--- src/rtl/control_sequencer_pkg.sv ---
// Shared definitions for the ASAP-1 control unit: opcodes, microsteps and
// control-word bit positions, so the ROM and the CPU top agree.
package asap_pkg;

    localparam int unsigned OP_W   = 4;
    localparam int unsigned STEP_W = 3;
    localparam int unsigned CW_W   = 16;

    localparam logic [OP_W-1:0] OP_NOP = 4'd0;
    localparam logic [OP_W-1:0] OP_LDA = 4'd1;
    localparam logic [OP_W-1:0] OP_ADD = 4'd2;
    localparam logic [OP_W-1:0] OP_SUB = 4'd3;
    localparam logic [OP_W-1:0] OP_STA = 4'd4;
    localparam logic [OP_W-1:0] OP_LDI = 4'd5;
    localparam logic [OP_W-1:0] OP_JMP = 4'd6;
    localparam logic [OP_W-1:0] OP_JC  = 4'd7;
    localparam logic [OP_W-1:0] OP_JZ  = 4'd8;
    localparam logic [OP_W-1:0] OP_OUT = 4'd14;
    localparam logic [OP_W-1:0] OP_HLT = 4'd15;

    localparam logic [STEP_W-1:0] T0 = 3'd0;
    localparam logic [STEP_W-1:0] T1 = 3'd1;
    localparam logic [STEP_W-1:0] T2 = 3'd2;
    localparam logic [STEP_W-1:0] T3 = 3'd3;
    localparam logic [STEP_W-1:0] T4 = 3'd4;

    localparam int unsigned CW_HLT = 15;
    localparam int unsigned CW_MI  = 14;
    localparam int unsigned CW_RI  = 13;
    localparam int unsigned CW_RO  = 12;
    localparam int unsigned CW_II  = 11;
    localparam int unsigned CW_IO  = 10;
    localparam int unsigned CW_AI  = 9;
    localparam int unsigned CW_AO  = 8;
    localparam int unsigned CW_EO  = 7;
    localparam int unsigned CW_SU  = 6;
    localparam int unsigned CW_BI  = 5;
    localparam int unsigned CW_OI  = 4;
    localparam int unsigned CW_CE  = 3;
    localparam int unsigned CW_CO  = 2;
    localparam int unsigned CW_J   = 1;
    localparam int unsigned CW_FI  = 0;

    typedef logic [CW_W-1:0] ctrl_word_t;

    typedef enum logic [0:0] {
        ST_RUN    = 1'b0,
        ST_HALTED = 1'b1
    } seq_state_e;

    // One-hot control word with only bit idx set
    function automatic ctrl_word_t cw_bit(input int unsigned idx);
        return ctrl_word_t'(1) << idx;
    endfunction

endpackage

--- src/rtl/control_sequencer_if.sv ---
// Opcode/flag inputs and control-line outputs between the sequencer and the CPU datapath.
interface control_sequencer_if;
    import asap_pkg::*;

    logic [OP_W-1:0]   opcode;
    logic              zf;
    logic              cf;
    logic              hlt;
    logic              mi;
    logic              ri;
    logic              ro;
    logic              ii;
    logic              io;
    logic              ai;
    logic              ao;
    logic              eo;
    logic              su;
    logic              bi;
    logic              oi;
    logic              ce;
    logic              co;
    logic              j;
    logic [STEP_W-1:0] step;

    modport master (
        input  opcode, zf, cf,
        output hlt, mi, ri, ro, ii, io, ai, ao, eo, su, bi, oi, ce, co, j, step
    );

    modport slave (
        output opcode, zf, cf,
        input  hlt, mi, ri, ro, ii, io, ai, ao, eo, su, bi, oi, ce, co, j, step
    );

endinterface

--- src/rtl/control_sequencer_rom.sv ---
// Combinational microcode: (opcode, step, latched flags) -> 16-bit control word.
module control_rom
    import asap_pkg::*;
(
    input  logic [OP_W-1:0]   i_opcode,
    input  logic [STEP_W-1:0] i_step,
    input  logic              i_zf,
    input  logic              i_cf,
    output ctrl_word_t        o_cw_c
);

    always_comb begin
        o_cw_c = '0;
        case (i_step)
            T0: o_cw_c = cw_bit(CW_CO) | cw_bit(CW_MI);
            T1: o_cw_c = cw_bit(CW_RO) | cw_bit(CW_II) | cw_bit(CW_CE);
            T2: begin
                case (i_opcode)
                    OP_LDA, OP_ADD, OP_SUB, OP_STA:
                            o_cw_c = cw_bit(CW_IO) | cw_bit(CW_MI);
                    OP_LDI: o_cw_c = cw_bit(CW_IO) | cw_bit(CW_AI);
                    OP_JMP: o_cw_c = cw_bit(CW_IO) | cw_bit(CW_J);
                    OP_JC:  o_cw_c = cw_bit(CW_IO) | (i_cf ? cw_bit(CW_J) : '0);
                    OP_JZ:  o_cw_c = cw_bit(CW_IO) | (i_zf ? cw_bit(CW_J) : '0);
                    OP_OUT: o_cw_c = cw_bit(CW_AO) | cw_bit(CW_OI);
                    OP_HLT: o_cw_c = cw_bit(CW_HLT);
                    default: o_cw_c = '0;
                endcase
            end
            T3: begin
                case (i_opcode)
                    OP_LDA: o_cw_c = cw_bit(CW_RO) | cw_bit(CW_AI);
                    OP_ADD: o_cw_c = cw_bit(CW_RO) | cw_bit(CW_BI);
                    // su asserted a step early so the ALU result settles before eo
                    OP_SUB: o_cw_c = cw_bit(CW_RO) | cw_bit(CW_BI) | cw_bit(CW_SU);
                    OP_STA: o_cw_c = cw_bit(CW_AO) | cw_bit(CW_RI);
                    default: o_cw_c = '0;
                endcase
            end
            T4: begin
                case (i_opcode)
                    OP_ADD: o_cw_c = cw_bit(CW_EO) | cw_bit(CW_AI) | cw_bit(CW_FI);
                    OP_SUB: o_cw_c = cw_bit(CW_EO) | cw_bit(CW_AI) | cw_bit(CW_FI)
                                   | cw_bit(CW_SU);
                    default: o_cw_c = '0;
                endcase
            end
            default: o_cw_c = '0;
        endcase
    end

endmodule

--- src/rtl/control_sequencer.sv ---
// ASAP-1 control unit: microstep counter, halt state and flags register around
// the microcode ROM; control lines are combinational from the registered state.
module control_sequencer
    import asap_pkg::*;
#(
    parameter int unsigned STEPS = 5
) (
    input  logic                clk,
    input  logic                rst,
    control_sequencer_if.master ctrl
);

    localparam logic [STEP_W-1:0] LAST_STEP = STEP_W'(STEPS - 1);

    logic [STEP_W-1:0] r_step;
    logic [STEP_W-1:0] w_step_nxt;
    seq_state_e        r_state;
    seq_state_e        w_state_nxt;
    logic              r_zf;
    logic              r_cf;
    logic              w_zf_nxt;
    logic              w_cf_nxt;
    ctrl_word_t        w_rom_cw;
    ctrl_word_t        w_cw;

    control_rom u_rom (
        .i_opcode (ctrl.opcode),
        .i_step   (r_step),
        .i_zf     (r_zf),
        .i_cf     (r_cf),
        .o_cw_c   (w_rom_cw)
    );

    always_ff @(posedge clk or negedge rst) begin
        if (!rst) begin
            r_step  <= T0;
            r_state <= ST_RUN;
            r_zf    <= 1'b0;
            r_cf    <= 1'b0;
        end else begin
            r_step  <= w_step_nxt;
            r_state <= w_state_nxt;
            r_zf    <= w_zf_nxt;
            r_cf    <= w_cf_nxt;
        end
    end

    // Halt freezes the step at T2 and reduces the word to hlt alone
    always_comb begin
        w_step_nxt  = r_step;
        w_state_nxt = r_state;
        w_zf_nxt    = r_zf;
        w_cf_nxt    = r_cf;
        w_cw        = w_rom_cw;
        if (r_state == ST_HALTED) begin
            w_cw = cw_bit(CW_HLT);
        end else begin
            if (w_rom_cw[CW_HLT]) begin
                w_state_nxt = ST_HALTED;
            end else if (r_step == LAST_STEP) begin
                w_step_nxt = T0;
            end else begin
                w_step_nxt = r_step + STEP_W'(1);
            end
            if (w_rom_cw[CW_FI]) begin
                w_zf_nxt = ctrl.zf;
                w_cf_nxt = ctrl.cf;
            end
        end
    end

    assign ctrl.hlt  = w_cw[CW_HLT];
    assign ctrl.mi   = w_cw[CW_MI];
    assign ctrl.ri   = w_cw[CW_RI];
    assign ctrl.ro   = w_cw[CW_RO];
    assign ctrl.ii   = w_cw[CW_II];
    assign ctrl.io   = w_cw[CW_IO];
    assign ctrl.ai   = w_cw[CW_AI];
    assign ctrl.ao   = w_cw[CW_AO];
    assign ctrl.eo   = w_cw[CW_EO];
    assign ctrl.su   = w_cw[CW_SU];
    assign ctrl.bi   = w_cw[CW_BI];
    assign ctrl.oi   = w_cw[CW_OI];
    assign ctrl.ce   = w_cw[CW_CE];
    assign ctrl.co   = w_cw[CW_CO];
    assign ctrl.j    = w_cw[CW_J];
    assign ctrl.step = r_step;

endmodule

--- src/flat_wrapper.sv ---
// flat-port wrapper written by rule: the top's interface ports become plain ports
module control_sequencer_flat import asap_pkg::*;
#(
    parameter int unsigned STEPS = 5
)
  (clk, rst, ctrl_opcode, ctrl_zf, ctrl_cf, ctrl_hlt, ctrl_mi, ctrl_ri, ctrl_ro, ctrl_ii, ctrl_io, ctrl_ai, ctrl_ao, ctrl_eo, ctrl_su, ctrl_bi, ctrl_oi, ctrl_ce, ctrl_co, ctrl_j, ctrl_step);
  control_sequencer_if ctrl_i ();
  input  logic clk;
  input  logic rst;
  input wire logic [$bits(ctrl_i.opcode)-1:0] ctrl_opcode;
  input wire logic [$bits(ctrl_i.zf)-1:0] ctrl_zf;
  input wire logic [$bits(ctrl_i.cf)-1:0] ctrl_cf;
  output wire logic [$bits(ctrl_i.hlt)-1:0] ctrl_hlt;
  output wire logic [$bits(ctrl_i.mi)-1:0] ctrl_mi;
  output wire logic [$bits(ctrl_i.ri)-1:0] ctrl_ri;
  output wire logic [$bits(ctrl_i.ro)-1:0] ctrl_ro;
  output wire logic [$bits(ctrl_i.ii)-1:0] ctrl_ii;
  output wire logic [$bits(ctrl_i.io)-1:0] ctrl_io;
  output wire logic [$bits(ctrl_i.ai)-1:0] ctrl_ai;
  output wire logic [$bits(ctrl_i.ao)-1:0] ctrl_ao;
  output wire logic [$bits(ctrl_i.eo)-1:0] ctrl_eo;
  output wire logic [$bits(ctrl_i.su)-1:0] ctrl_su;
  output wire logic [$bits(ctrl_i.bi)-1:0] ctrl_bi;
  output wire logic [$bits(ctrl_i.oi)-1:0] ctrl_oi;
  output wire logic [$bits(ctrl_i.ce)-1:0] ctrl_ce;
  output wire logic [$bits(ctrl_i.co)-1:0] ctrl_co;
  output wire logic [$bits(ctrl_i.j)-1:0] ctrl_j;
  output wire logic [$bits(ctrl_i.step)-1:0] ctrl_step;
  assign ctrl_i.opcode = ctrl_opcode;
  assign ctrl_i.zf = ctrl_zf;
  assign ctrl_i.cf = ctrl_cf;
  assign ctrl_hlt = ctrl_i.hlt;
  assign ctrl_mi = ctrl_i.mi;
  assign ctrl_ri = ctrl_i.ri;
  assign ctrl_ro = ctrl_i.ro;
  assign ctrl_ii = ctrl_i.ii;
  assign ctrl_io = ctrl_i.io;
  assign ctrl_ai = ctrl_i.ai;
  assign ctrl_ao = ctrl_i.ao;
  assign ctrl_eo = ctrl_i.eo;
  assign ctrl_su = ctrl_i.su;
  assign ctrl_bi = ctrl_i.bi;
  assign ctrl_oi = ctrl_i.oi;
  assign ctrl_ce = ctrl_i.ce;
  assign ctrl_co = ctrl_i.co;
  assign ctrl_j = ctrl_i.j;
  assign ctrl_step = ctrl_i.step;
  control_sequencer #(.STEPS(STEPS)) u_core (.clk(clk), .rst(rst), .ctrl(ctrl_i));
endmodule
--- config.mk ---
export PLATFORM = asap7
export DESIGN_NAME = control_sequencer_flat
export DESIGN_NICKNAME = d
export VERILOG_FILES = /design/src/rtl/control_sequencer_pkg.sv /design/src/rtl/control_sequencer_if.sv /design/src/rtl/control_sequencer_rom.sv /design/src/rtl/control_sequencer.sv /design/src/flat_wrapper.sv
export SDC_FILE = /design/constraint.sdc
export NUM_CORES = 1
export LEC_CHECK = 0
export BUFFER_PORTS_ARGS = -buffer_cell BUFx2_ASAP7_75t_R
export CORE_MARGIN = 1
export CORE_UTILIZATION = 48
export CORNER = TC
export CTS_BUF_LIST = BUFx16f_ASAP7_75t_R
export DETAILED_ROUTE_END_ITERATION = 7
export GPL_TIMING_DRIVEN = 0
export PLACE_DENSITY = 0.79
export SLEW_MARGIN = 10
export SYNTH_ARGS = -nofsm -noshare
export SYNTH_HDL_FRONTEND = slang
export SYNTH_SLANG_ARGS = --single-unit
--- constraint.sdc ---
# times in ps, capacitances in fF
create_clock -name clk -period 240 [get_ports clk]
set_input_delay 0 -clock clk [delete_from_list [all_inputs] [get_ports clk]]
set_output_delay 0 -clock clk [all_outputs]
set_load 5 [all_outputs]
Word level (Yosys, flattened, before mapping)

Cells that the tools add are included.

Bitwise logic cells: 2
Reductions and logical operators: 4
Mux-type cells: 10
Equality and inequality tests: 14
$add $sub $neg: 1

Operators with widths:

| kind                                           | number |
|---|---|
| one-hot mux 16 bit (7 select lines)            | 1 |
| one-hot mux 16 bit (5 select lines)            | 1 |
| one-hot mux 14 bit (4 select lines)            | 1 |
| one-hot mux 10 bit (2 select lines)            | 1 |
| == test 4 x 3 -> 1 bit (second input constant) | 4 |
| two-way mux 16 bit                             | 1 |
| == test 4 bit (second input constant)          | 3 |
| == test 4 x 2 -> 1 bit (second input constant) | 2 |
| == test 3 x 2 -> 1 bit (second input constant) | 2 |
| == test 4 x 1 -> 1 bit (second input constant) | 1 |
| two-way mux 2 bit                              | 2 |
| AND reduction 2 bit                            | 2 |
| OR reduction 4 bit                             | 1 |
| adder 3 x 1 -> 3 bit (second input constant)   | 1 |
| == test 3 x 1 -> 1 bit (second input constant) | 1 |
| == test 3 bit (second input constant)          | 1 |
| zero test 3 bit                                | 1 |
| two-way mux 3 bit                              | 1 |
| two-way mux 1 bit                              | 2 |
| inverter 1 bit                                 | 2 |

Output and inout port bits: 18
Register bits: 6
Bits of input ports: 8
Logic and storage cells: 35

Longest topological paths before layout

Gate-level depths: netlist of run 1.

Word-level depth: 6
Mapped depth: 5
Depth with buffers taken out: 4

Hierarchy

Synthesis of run 1 repeated with hierarchy kept, for this count alone.

Cell total of the unflattened synthesis: 90
Area, all modules: 10.410 µm²

Modules (own cells, without submodules):

| module            | instances | area an instance (µm²) | cells an instance |
|---|---|---|---|
| control_sequencer | 1         | 5.584                  | 43 |
| control_rom       | 1         | 4.826                  | 47 |

Least setup slack after synthesis of run 1

Ideal clock, no wire load.

Path type: register -> register
From: reg u_core.r_step[0], in the netlist u_core.ctrl.step[0]
To: reg u_core.r_cf
Slack: 16.5 ps
Setup time: 18.8 ps
Period minus slack after synthesis: 223.5 ps
Path buffers: 1
Arrival time: 204.7 ps
Stages on the path, launching flop included: 6
Data required time: 221.2 ps
Cell sequence: DFFASRHQNx1 > BUFx6f > NAND2x2 > OR5x1 > INVx2 > AO21x2

Longest elaborated chain between the ends: 3
Elaborated cells on any way between the ends: 7
Those cells by class: 4 x eq/ne; 1 x mux; 2 x reduce/logical

RTL lines:

| item                                    | line                        | text |
|---|---|---|
| start, declared                         | control_sequencer.sv:15     | `logic [STEP_W-1:0] r_step;` |
| start signal, assigned                  | control_sequencer.sv:41     | `r_step <= w_step_nxt;` |
| == test 3 bit (tied with other cells)   | control_sequencer_rom.sv:14 | `case (i_step)` |
| one-hot mux 16 bit (5 select lines) (*) | control_sequencer_rom.sv:14 |  |
| AND reduction 2 bit (no line) (*)       | n/a                         |  |
| end signal, assigned                    | control_sequencer.sv:44     | `r_cf <= w_cf_nxt;` |
| end, declared                           | control_sequencer.sv:20     | `logic r_cf;` |

Mark *: on every way between the ends. The rest lies on a longest branch, timed or not.
A chain may end at the register's enable or synchronous reset.

Final worst setup path of run 1

From: reg u_core.r_step[1], in the netlist u_core.ctrl.step[1]
To: out ctrl_j

Longest elaborated chain between the ends: 3
Elaborated cells on any way between the ends: 7
Those cells by class: 4 x eq/ne; 2 x mux; 1 x reduce/logical

RTL lines:

| item                                    | line                        | text |
|---|---|---|
| == test 3 bit (tied with other cells)   | control_sequencer_rom.sv:14 |  |
| one-hot mux 16 bit (5 select lines) (*) | control_sequencer_rom.sv:14 |  |
| two-way mux 16 bit (*)                  | control_sequencer.sv:55     | `if (r_state == ST_HALTED) begin` |
| end, declared                           | flat_wrapper.sv:27          | `output wire logic [$bits(ctrl_i.j)-1:0] ctrl_j;` |

Marked as above.

==> results of run 1 <==
-- worst paths after layout --
path,endpoint,depth (start not counted),start
setup / recovery,ctrl_j,6,u_core.ctrl.step[1]$_DFFE_PN0P_
hold / removal,u_core.r_zf$_DFFE_PN0P_,4,rst
hold reg to reg,u_core.ctrl.step[0]$_DFFE_PN0P_,2,u_core.r_state$_DFF_PN0_
setup reg to reg,u_core.r_cf$_DFFE_PN0P_,6,u_core.ctrl.step[0]$_DFFE_PN0P_
max in group asynchronous,u_core.ctrl.step[2]$_DFFE_PN0P_,4,rst
min in group clk,u_core.r_zf$_DFFE_PN0P_,3,ctrl_zf
-- logic make-up (layout without fill, tap and decap cells) --
kind of cell	count (synthesis)	in the layout	share of synthesized area, %
xor gates and xnor gates	3	3	5.83
AOI/OAI and AO/OA	13	13	16.8
other	1	6	0.530
DFF	6	6	27.6
buffers and inverters	17	56	12.9
and+or+nand+nor	31	31	36.4
-- report_power, final --
group	internal [mW]	switching (mW)	leakage (nW)
Sequential	0.0496	0.00626	1.01
Combinational	0.113	0.134	9.98
Clock	0.0860	0.0185	1.53
-- metal layers --
| metal | vias to the layer above | global-route usage [%] | part of all wire, % |
|---|---|---|---|
| M1 | 317 | - | - |
| M3 | 66 | 14.1 | 50 |
| M6 | 0 | 0 | 0 |
| M4 | 19 | 2.84 | 9.9 |
| M7 | - | 0 | 0 |
| M2 | 442 | 14.6 | 32 |
| M5 | 0 | 3.64 | 6.3 |
-- worst max-delay path, cell delays in order, from the launching register on --
cell and delay, ps:
DFFASRHQNx1 58, BUFx6f 26, INVx4 8, AND4x2 44, AND2x2 23, AO32x1 23
BUFx3 24
-- timing repair --
action	CTS	global route
hold buffers	5	0
resized for setup	10	5
hold endpoints to repair	8	0
setup endpoints to repair	6	6
setup buffers	4	2
gates cloned	0	0
pin swaps	3	1
-- registers in the layout (all words and copies together), names as in the netlist --
name	count
u_core.r_cf	1
u_core.r_state	1
u_core.r_zf	1
u_core.ctrl.step	3
-- layout by cell type, fill, tap and decap left out --
master       Yosys  final
AND3x4           1      1
BUFx2            2     26
OR3x1            1      1
NOR2x1           5      5
OAI21x1          1      1
BUFx3            1     11
OA21x2           1      1
OAI22x1          1      1
DFFASRHQNx1      6      6
OA211x2          2      2
AND4x2           0      1
AO21x1           5      5
AO22x1           1      1
XOR2x2           1      1
TIEHIx1          1      6
AO21x2           1      1
INVx4            0      1
XNOR2x2          2      2
BUFx16f          0      3
BUFx6f           1      4
OR2x2            4      4
NAND2x2          1      2
AND4x1           4      3
AND2x2           7      7
AO32x1           1      1
INVx1            9      8
INVx2            3      3
OR5x1            2      2
AND3x1           5      5
-- cell type report --
cell class / instances / area, sq um
buffer: 5 / 0.598
tie: 6 / 0.262
multi-input combinational: 47 / 4.94
clock buffer: 3 / 0.962
sequential: 6 / 2.27
timing repair buffer: 36 / 2.84
tap: 30 / 0.875
fill: 84 / 3.25
inverter: 12 / 0.612
-- through the flow --
stage | cells | power [mW] | worst slack (ps) | hold slack, ps
after floorplan | 76 | 0.224 | 16.5 | -21.2
after global placement | 131 | 0.262 | 17.8 | -2.59
after detailed placement | 131 | 0.265 | 16.3 | -2.27
after CTS | 143 | 0.391 | -0.923 | 6.00
after global routing | 145 | 0.418 | -6.75 | 9.99
final | 145 | 0.407 | -2.80 | 8.72
==> results by group, run 1 <==
STA
  • Sum Neg Setup Slack: -4.00 ps
  • Tcrit/Tclk final: 101%
  • F_max: ~4000 MHz
  • Final Setup Violations: 2
  • RSZ-0062 raised after global routing: yes
  • Max Slew Vio Count: 0
  • Final min period: 243 ps
  • Min setup slack post-route: -2.80 ps
  • Slew margin rel.: roughly 87%
  • Clock Skew: roughly 0.86 ps
  • Worst Max-Slew Pin Slew: 42.1 ps
  • Final Hold Vio Count: 0

GRT
  • Number of global-route vias before repair: 750
  • GRT Total Usage: 7.16%
  • Remaining Overflow, GRT: 0
  • First-pass GRT wire length: around 330 um
  • Largest net degree at the start of global routing: 10

Logic synthesis
  • Ranking of synthesized cells by area: DFFASRHQNx1 (28%), AND2x2 (7.4%), AND3x1 (5.3%)
  • Yosys cell types: 28
  • Top-area cell type share of the netlist area: between 20% and 30%
  • Top-count cell post-synth: INVx1
  • Mapped Cells: 71
  • Synth warnings: 1
  • Mapped cell area: 8.25 sq um
  • Synth async-reset ratio: 100%
  • Synth Register Bits: 6
  • Seq/Total Area, Yosys: 27.6%
  • Syn Area/Cell: 0.116 sq um
  • Area leader, netlist: DFFASRHQNx1
  • Synth Flop Type: DFFASRHQNx1
  • Post-synth top cells: INVx1 (9), AND2x2 (7), DFFASRHQNx1 (6)

CTS
  • Longest Clk Path Bufs: 2
  • Clock transition at path regs: between 6 and 7 ps
  • # clock sinks: 6
  • CTS Buf Count: 3
  • CTS H-tree lvls: 1
  • Worst-Skew Late Latency: 34 ps
  • Root Buffer: BUFx16f
  • CTS tree: done

Worst setup path
  • CP Class: reg2out
  • Crit Path Max Fanout: 5
  • Worst Setup Start Kind: flop
  • Register-to-Register Setup Slack: around 7.8 ps
  • Worst EP arrival: 243 ps
  • Crit path capture type: output port
  • Data required, critical path: 240 ps

Run
  • Max-cap violations: 0

Power
  • IR drop worst, VDD: 12.3 mV
  • P per Cell Area: about 30000 nW/um^2
  • Leak: around 13 nW

Detailed routing
  • DRC violations left: 0
  • Via Count: 844
  • Routed len/inst: between 1.5 and 2 um
  • M2 WL: a little over 70 um
  • ANT nets after route: 0
  • M4 Wirelength: 22 um
  • Via/cell ratio: just under 6
  • Final WL: 222 um
  • M3 WL post-DR: roughly 110 um
  • Drt pass-1 iters: 4
  • Drt initial violations: 21

Floorplanning
  • Die height: 6.15 um
  • Die width: about 6 um
  • Starting Density: 49.6%
  • Total Die Area: 37.8 sq um
  • Core ar.: 16.6 sq um
  • Io pins: 26
  • Row count: 15

Final layout
  • Final core utilization: 80.4%
  • Nets: around 130
  • Area growth from synthesis to layout: 62.0%
  • Antenna Cells: 0
  • Fraction of layout cells with a size suffix above 1: about three fifths
  • Post-route cell area: between 10 and 15 sq um

Place
  • Placed cell areas: 11.2 sq um
  • Dpl hpwl: 146 um
  • Number of buffers added on ports: 25
  • GPL Wtd Cong: roughly 0.5

Worst hold path
  • Worst Hold Class: in2async

Outcome
  • Failing checks: setup timing
  • Run status: finished, violations left
Note: power is estimated with default switching activity, not from simulation.
==> run 2: changes to the inputs <==
--- a/config.mk
+++ b/config.mk
@@ -7,13 +7,16 @@
 export LEC_CHECK = 0
 export BUFFER_PORTS_ARGS = -buffer_cell BUFx2_ASAP7_75t_R
 export CORE_MARGIN = 1
-export CORE_UTILIZATION = 48
+export CORE_UTILIZATION = 50
 export CORNER = TC
 export CTS_BUF_LIST = BUFx16f_ASAP7_75t_R
 export DETAILED_ROUTE_END_ITERATION = 7
 export GPL_TIMING_DRIVEN = 0
+export HOLD_SLACK_MARGIN = 8.0
 export PLACE_DENSITY = 0.79
 export SLEW_MARGIN = 10
 export SYNTH_ARGS = -nofsm -noshare
 export SYNTH_HDL_FRONTEND = slang
+export SYNTH_HIERARCHICAL = 1
+export SYNTH_MINIMUM_KEEP_SIZE = 0
 export SYNTH_SLANG_ARGS = --single-unit
==> results by group, run 2 <==
GRT
  • Number of global-route vias before repair: 924 (+23%)
  • GRT Total Usage: 7.35% (+0.19 points)
  • Remaining Overflow, GRT: 0 (unchanged)
  • First-pass GRT wire length: 399 um (+21%)
  • Largest net degree at the start of global routing: 11 (+1)

Worst setup path
  • Data required, critical path: 257 ps (+17 ps)
  • RR Startpoint: u_core/ctrl.step[1]$_DFFE_PN0P_
  • Crit path capture type: flop
  • CP Launch Point: u_core/ctrl.step[1]$_DFFE_PN0P_
  • CP Class: reg2reg
  • Register-to-Register Setup Slack: -11 ps (-19 ps)
  • Worst EP arrival: 268 ps (+25 ps)
  • Crit Path Max Fanout: 7 (+2)
  • Worst Setup Start Kind: flop

STA
  • Worst Max-Slew Pin Slew: 38.4 ps (-3.76 ps)
  • Final min period: 251 ps (+8.44 ps)
  • F_max: 3980 MHz (-3.4%)
  • Tcrit/Tclk final: 105% (+3.5 points)
  • Final Setup Violations: 8 (+6)
  • Max Slew Vio Count: 0 (unchanged)
  • Slew margin rel.: 88.0% (+1.2 points)
  • Min setup slack post-route: -11.2 ps (-8.44 ps)
  • RSZ-0062 raised after global routing: yes
  • Final Hold Vio Count: 0 (unchanged)
  • Sum Neg Setup Slack: -51.1 ps (-47.1 ps)
  • Clock Skew: 0.788 ps (-0.0693 ps)

Power
  • P per Cell Area: 8720 nW/um^2 (-71%)
  • P_int: 0.117 mW (-53%)
  • Net Sw Power: 0.0262 mW (-83%)
  • Clock Power Share: 72.8% (+47 points)
  • Comb pwr share: 11.4% (-49 points)
  • Switch share: 18.4% (-21 points)
  • Sequential Power Share: 15.7% (+2.0 points)
  • Leak: 20.5 nW (+64%)
  • IR drop worst, VDD: 3.12 mV (-75%)

CTS
  • # clock sinks: 6 (unchanged)
  • Worst-Skew Late Latency: 34 ps (about the same)
  • CTS Buf Count: 3 (unchanged)
  • Clock transition at path regs: 7 ps (about the same)
  • Longest Clk Path Bufs: 2 (unchanged)
  • Root Buffer: BUFx16f
  • CTS H-tree lvls: 1 (unchanged)
  • CTS tree: done

Logic synthesis
  • Synth async-reset ratio: 100% (unchanged)
  • Mapped Cells: 90 (+27%)
  • Synth Flop Type: DFFASRHQNx1
  • Mapped cell area: 10.4 sq um (+26%)
  • Top-count cell post-synth: AND2x2
  • Post-synth top cells: AND2x2 (18), INVx1 (8), AND4x1 (7)
  • Yosys cell types: 28 (unchanged)
  • Area leader, netlist: DFFASRHQNx1
  • Syn Area/Cell: 0.116 sq um (-0.48%)
  • Ranking of synthesized cells by area: DFFASRHQNx1 (22%), AND2x2 (15%), BUFx6f (7.0%)
  • Top-area cell type share of the netlist area: 21.8% (-5.7 points)
  • Synth Register Bits: 6 (unchanged)
  • Synth warnings: 34 (+33)
  • Seq/Total Area, Yosys: 21.8% (-5.7 points)

Detailed routing
  • Drt initial violations: 21 (unchanged)
  • Via/cell ratio: 5.57 (-4.2%)
  • DRC violations left: 0 (unchanged)
  • ANT nets after route: 0 (unchanged)
  • Final WL: 241 um (+8.6%)
  • Routed len/inst: 1.43 um (-6.9%)
  • Via Count: 942 (+12%)
  • Drt pass-1 iters: 4 (unchanged)

Floorplanning
  • Die width: 6.56 um (+6.8%)
  • Starting Density: 53.1% (+3.5 points)
  • Row count: 16 (+1)
  • Core ar.: 19.6 sq um (+18%)
  • Die height: 6.56 um (+6.8%)
  • Total Die Area: 43.1 sq um (+14%)
  • Io pins: 26 (unchanged)

Final layout
  • Max reg flops: 3 (unchanged)
  • Nets: 147 (+18%)
  • Fraction of layout cells with a size suffix above 1: 66.4% (+5.6 points)
  • Highest-count cells in the layout ignoring fill and taps: BUFx2 (21), AND2x2 (16), BUFx3 (12)
  • Final core utilization: 83.6% (+3.2 points)
  • Area growth from synthesis to layout: 57.4%
  • Fillcell total: 90 (+7.1%)
  • Most common cell after layout, fill and taps aside: BUFx2
  • Antenna Cells: 0 (unchanged)

Place
  • Pre-CTS setup slack: -34.1 ps (-50.4 ps)
  • Number of buffers added on ports: 23 (-8.0%)
  • GPL Wtd Cong: 0.497 (-0.64%)
  • Dpl hpwl: 158 um (+8.3%)

Outcome
  • Failing checks: setup timing
  • Run status: finished, violations left

Worst hold path
  • Hold Startpoint: ctrl_opcode[3]
  • Worst Hold Class: in2reg

Run
  • Max-cap violations: 0 (unchanged)
[run 2: changes by cell type after synthesis, sizes merged, moves of 3 or more]
cell,delta
NOR2,+3
AND2,+12
OR2,-4
BUF,+3
AND4,+4
[run 2: power groups by stage]
stage	Clock, mW	Combinational [mW]	Sequential, mW
floorplan	0	0.0103	0.0227
global placement	0	0.0137	0.0227
detailed placement	0	0.0139	0.0227
CTS	0.104	0.0160	0.0224
global route	0.106	0.0171	0.0224
finish	0.104	0.0163	0.0224
[run 2: area by class of cell]
| class | instances | area, sq um | share of cell area (%) |
|---|---|---|---|
| multi-input cells | 64 | 6.85 | 41.8 |
| repair buffers | 40 | 3.72 | 22.7 |
| flip-flops and latches | 6 | 2.27 | 13.9 |
| clock buffers | 3 | 0.962 | 5.87 |
| well taps | 32 | 0.933 | 5.69 |
| plain buffers | 7 | 0.816 | 4.98 |
| inverters | 11 | 0.569 | 3.47 |
| tie cells | 6 | 0.262 | 1.60 |
[run 2: critical path, cell delays in order, from the launching register on]
cell and delay, ps:
DFFASRHQNx1 65, INVx2 16, BUFx6f 22, AND2x4 21, AND4x1 33, INVx2 14, NAND2x2 21, AO21x1 20
AO22x2 21
[run 2: kinds of logic (layout without fill, tap and decap cells)]
| kind of cell | after synthesis | after routing | synth area share (%) |
|---|---|---|---|
| DFF | 6 | 6 | 21.8 |
| and+or+nand+nor | 45 | 45 | 41.9 |
| xor gates and xnor gates | 3 | 3 | 4.76 |
| AOI/OAI and AO/OA | 16 | 16 | 16.8 |
| buffers and inverters | 19 | 61 | 14.3 |
| other | 1 | 6 | 0.420 |
[run 2: path summary, 6_finish.rpt]
kind                                              endpoint  cells past startpoint
min in group asynchronous  u_core/ctrl.step[1]$_DFFE_PN0P_                      5
setup reg to reg           u_core/ctrl.step[2]$_DFFE_PN0P_                      8
setup / recovery           u_core/ctrl.step[2]$_DFFE_PN0P_                      8
hold reg to reg                    u_core/r_cf$_DFFE_PN0P_                      2
max in group asynchronous          u_core/r_zf$_DFFE_PN0P_                      5
hold / removal                    u_core/r_state$_DFF_PN0_                      4
[run 2: repair_timing]
item | 4_1_cts | 5_1_grt
hold buffers | 8 | 0
pin swaps | 4 | 3
setup buffers | 9 | 0
hold endpoints to repair | 8 | 0
resized for setup | 17 | 15
setup endpoints to repair | 15 | 15
[run 2: metal layers]
metal | vias to the layer above | share of wire [%] | GRT usage, % | wire length, um
M7 | - | 0 | 0 | 0
M6 | 0 | 0 | 0 | 0
M5 | 0 | 6.2 | 3.55 | 15
M4 | 18 | 8.7 | 2.38 | 21
M3 | 50 | 52 | 16.0 | 125
M2 | 492 | 32 | 13.8 | 78
M1 | 382 | - | - | -
[run 2: through the flow]
step,power (mW),std cells,hold slack (ps),instance area [sq um]
after detailed placement,0.0366,150,-2.89,13.3
final,0.143,169,15.7,16.4
after floorplan,0.0331,95,-21.2,10.7
after CTS,0.142,169,15.2,16.0
after global routing,0.145,169,18.2,16.4
after global placement,0.0364,150,-3.17,13.3
==> run 3: changes to the inputs <==
--- a/config.mk
+++ b/config.mk
@@ -6,14 +6,14 @@
 export NUM_CORES = 1
 export LEC_CHECK = 0
 export BUFFER_PORTS_ARGS = -buffer_cell BUFx2_ASAP7_75t_R
-export CORE_MARGIN = 1
-export CORE_UTILIZATION = 50
+export CORE_MARGIN = 2.5
+export CORE_UTILIZATION = 51
 export CORNER = TC
 export CTS_BUF_LIST = BUFx16f_ASAP7_75t_R
 export DETAILED_ROUTE_END_ITERATION = 7
 export GPL_TIMING_DRIVEN = 0
 export HOLD_SLACK_MARGIN = 8.0
-export PLACE_DENSITY = 0.79
+export PLACE_DENSITY = 0.8
 export SLEW_MARGIN = 10
 export SYNTH_ARGS = -nofsm -noshare
 export SYNTH_HDL_FRONTEND = slang
==> results by group, run 3 (synthesized netlist as in run 2, its figures left out) <==
Outcome
  • Run status: finished, violations left
  • Failing checks: setup timing

CTS
  • Longest Clk Path Bufs: 2 (unchanged)
  • Clock transition at path regs: 7 ps (about the same)
  • CTS H-tree lvls: 1 (unchanged)
  • Worst-Skew Late Latency: 34 ps (about the same)
  • CTS Buf Count: 3 (unchanged)
  • Root Buffer: BUFx16f
  • CTS tree: done
  • # clock sinks: 6 (unchanged)

GRT
  • Number of global-route vias before repair: 923 (-0.11%)
  • GRT Total Usage: 4.16% (-3.2 points)
  • Largest net degree at the start of global routing: 11 (unchanged)
  • First-pass GRT wire length: 472 um (+18%)
  • Remaining Overflow, GRT: 0 (unchanged)

Detailed routing
  • M3 WL post-DR: 150 um (+20%)
  • Drt initial violations: 15 (-29%)
  • ANT nets after route: 0 (unchanged)
  • Via/cell ratio: 5.83 (+4.5%)
  • Drt pass-1 iters: 2 (-2)
  • Final WL: 304 um (+26%)
  • Via Count: 979 (+3.9%)
  • M4 Wirelength: 45 um (+110%)
  • DRC violations left: 0 (unchanged)
  • Routed len/inst: 1.81 um (+27%)
  • M2 WL: 95 um (+22%)

Worst setup path
  • Crit path capture type: flop
  • Critical path buffer and inverter count: 2 (-1)
  • Data required, critical path: 256 ps (about the same)
  • Slowest CP cell: DFFASRHQNx1
  • R2R Path End: u_core/ctrl.step[2]$_DFFE_PN0P_
  • Worst EP arrival: 277 ps (+9 ps)
  • CP Class: reg2reg
  • CP top delay family: simple AND/OR/NAND/NOR gates
  • CP Launch Point: u_core/ctrl.step[2]$_DFFE_PN0P_
  • WP depth: 8 (unchanged)
  • Most used cell, CP: AND4x1
  • Worst path cell trace: INVx3, NOR2x2, AND2x4, AND4x1, INVx2, AND4x1, AO21x1, AO22x2
  • Register-to-Register Setup Slack: -21 ps (-9 ps)
  • Crit Path Max Fanout: 5 (-2)
  • Peak per-stage delay on the critical path: 69 ps (+4 ps)
  • Worst Setup Start Kind: flop
  • Critical Path End: u_core/ctrl.step[2]$_DFFE_PN0P_
  • RR Startpoint: u_core/ctrl.step[2]$_DFFE_PN0P_
  • R2R cell count: 8 (unchanged)

STA
  • Slew margin rel.: 86.7% (-1.3 points)
  • Final Hold Vio Count: 0 (unchanged)
  • RSZ-0062 raised after global routing: yes
  • Final Setup Violations: 13 (+5)
  • F_max: 3840 MHz (-3.6%)
  • Final min period: 261 ps (+9.30 ps)
  • Max Slew Vio Count: 0 (unchanged)
  • Clock Skew: 0.939 ps (+0.151 ps)
  • Min setup slack post-route: -20.5 ps (-9.30 ps)
  • Sum Neg Setup Slack: -124 ps (-73.0 ps)
  • Worst Max-Slew Pin Slew: 42.6 ps (+4.26 ps)
  • Tcrit/Tclk final: 109% (+3.9 points)

Place
  • Dpl hpwl: 199 um (+26%)
  • GPL Wtd Cong: 0.508 (+2.2%)
  • Placed cell count: 148 (-1.3%)
  • Number of buffers added on ports: 23 (unchanged)

Final layout
  • Most common cell after layout, fill and taps aside: BUFx2
  • Non-filler cells, final: 168 (-0.59%)
  • Highest-count cells in the layout ignoring fill and taps: BUFx2 (24), AND2x2 (16), BUFx6f (13)
  • Max reg flops: 3 (unchanged)
  • Nets: 148 (+0.68%)
  • Antenna Cells: 0 (unchanged)
  • Area growth from synthesis to layout: 57.6% (about the same)
  • Fraction of layout cells with a size suffix above 1: 65.9% (-0.48 points)

Floorplanning
  • Total Die Area: 90.6 sq um (+110%)
  • Starting Density: 58.0% (+4.9 points)
  • Die width: 9.52 um (+45%)
  • Core ar.: 17.9 sq um (-8.5%)
  • Io pins: 26 (unchanged)
  • Row count: 15 (-1)
  • Die height: 9.52 um (+45%)

Power
  • Leak: 20.7 nW (+1.0%)
  • P per Cell Area: 8700 nW/um^2 (-0.16%)
  • IR drop worst, VDD: 4.82 mV (+54%)

Worst hold path
  • Worst Hold Class: in2reg

Run
  • Max-cap violations: 0 (unchanged)
[run 3: worst register-to-register path, stage by stage, from the launching register on]
cell         delay, ps
DFFASRHQNx1         69
INVx3               24
NOR2x2              18
AND2x4              23
AND4x1              20
INVx2               14
AND4x1              33
AO21x1              19
AO22x2              24
[run 3: what timing repair did]
item	in CTS	in global routing
hold buffers	8	0
setup buffers	8	2
endpoints found under the setup margin	15	16
pin swaps	4	2
resized for setup	20	10
hold endpoints to repair	8	0
[run 3: final cells by class]
type / instances / area [sq um]
tie cells: 6 / 0.262
repair buffers: 41 / 3.79
multi-input cells: 64 / 6.84
well taps: 30 / 0.875
fillers: 54 / 1.53
flip-flops and latches: 6 / 2.27
plain buffers: 7 / 0.816
inverters: 11 / 0.583
clock buffers: 3 / 0.962
[run 3: through the flow]
step	hold slack [ps]	util, %	area, sq um	total power [mW]	setup slack, ps
2_1_floorplan	-21.2	-	10.7	0.0331	-39.4
3_3_place_gp	-2.75	74.0	13.3	0.0364	-31.1
3_5_place_dp	-2.74	74.0	13.3	0.0366	-36.4
4_1_cts	13.7	88.9	16.0	0.142	-10.4
5_1_grt	16.6	91.5	16.4	0.145	-23.8
6_report	15.7	91.5	16.4	0.143	-20.5
[run 3: worst min path at each step]
stage / startpoint / cells after the start / slack, ps / endpoint
floorplan: rst / 0 / -21 / u_core/ctrl.step[0]$_DFFE_PN0P_
global placement: rst / 1 / -3 / u_core/ctrl.step[0]$_DFFE_PN0P_
detailed placement: rst / 1 / -3 / u_core/ctrl.step[2]$_DFFE_PN0P_
CTS: ctrl_opcode[3] / 4 / 14 / u_core/r_state$_DFF_PN0_
global route: ctrl_opcode[3] / 4 / 17 / u_core/r_state$_DFF_PN0_
finish: ctrl_opcode[3] / 4 / 16 / u_core/r_state$_DFF_PN0_
[run 3: routing by layer]
layer / up-vias / GRT usage [%] / share of wire (%)
M4: 12 / 3.40 / 15
M1: 385 / - / -
M2: 522 / 6.87 / 31
M6: 0 / 0 / 0
M7: - / 0 / 0
M3: 60 / 8.71 / 49
M5: 0 / 1.33 / 3.9
[run 3: power by group]
group | switching, mW | internal [mW] | leakage [nW]
Combinational | 0.00821 | 0.00819 | 18.1
Sequential | 0 | 0.0224 | 1.11
Clock | 0.0179 | 0.0859 | 1.53
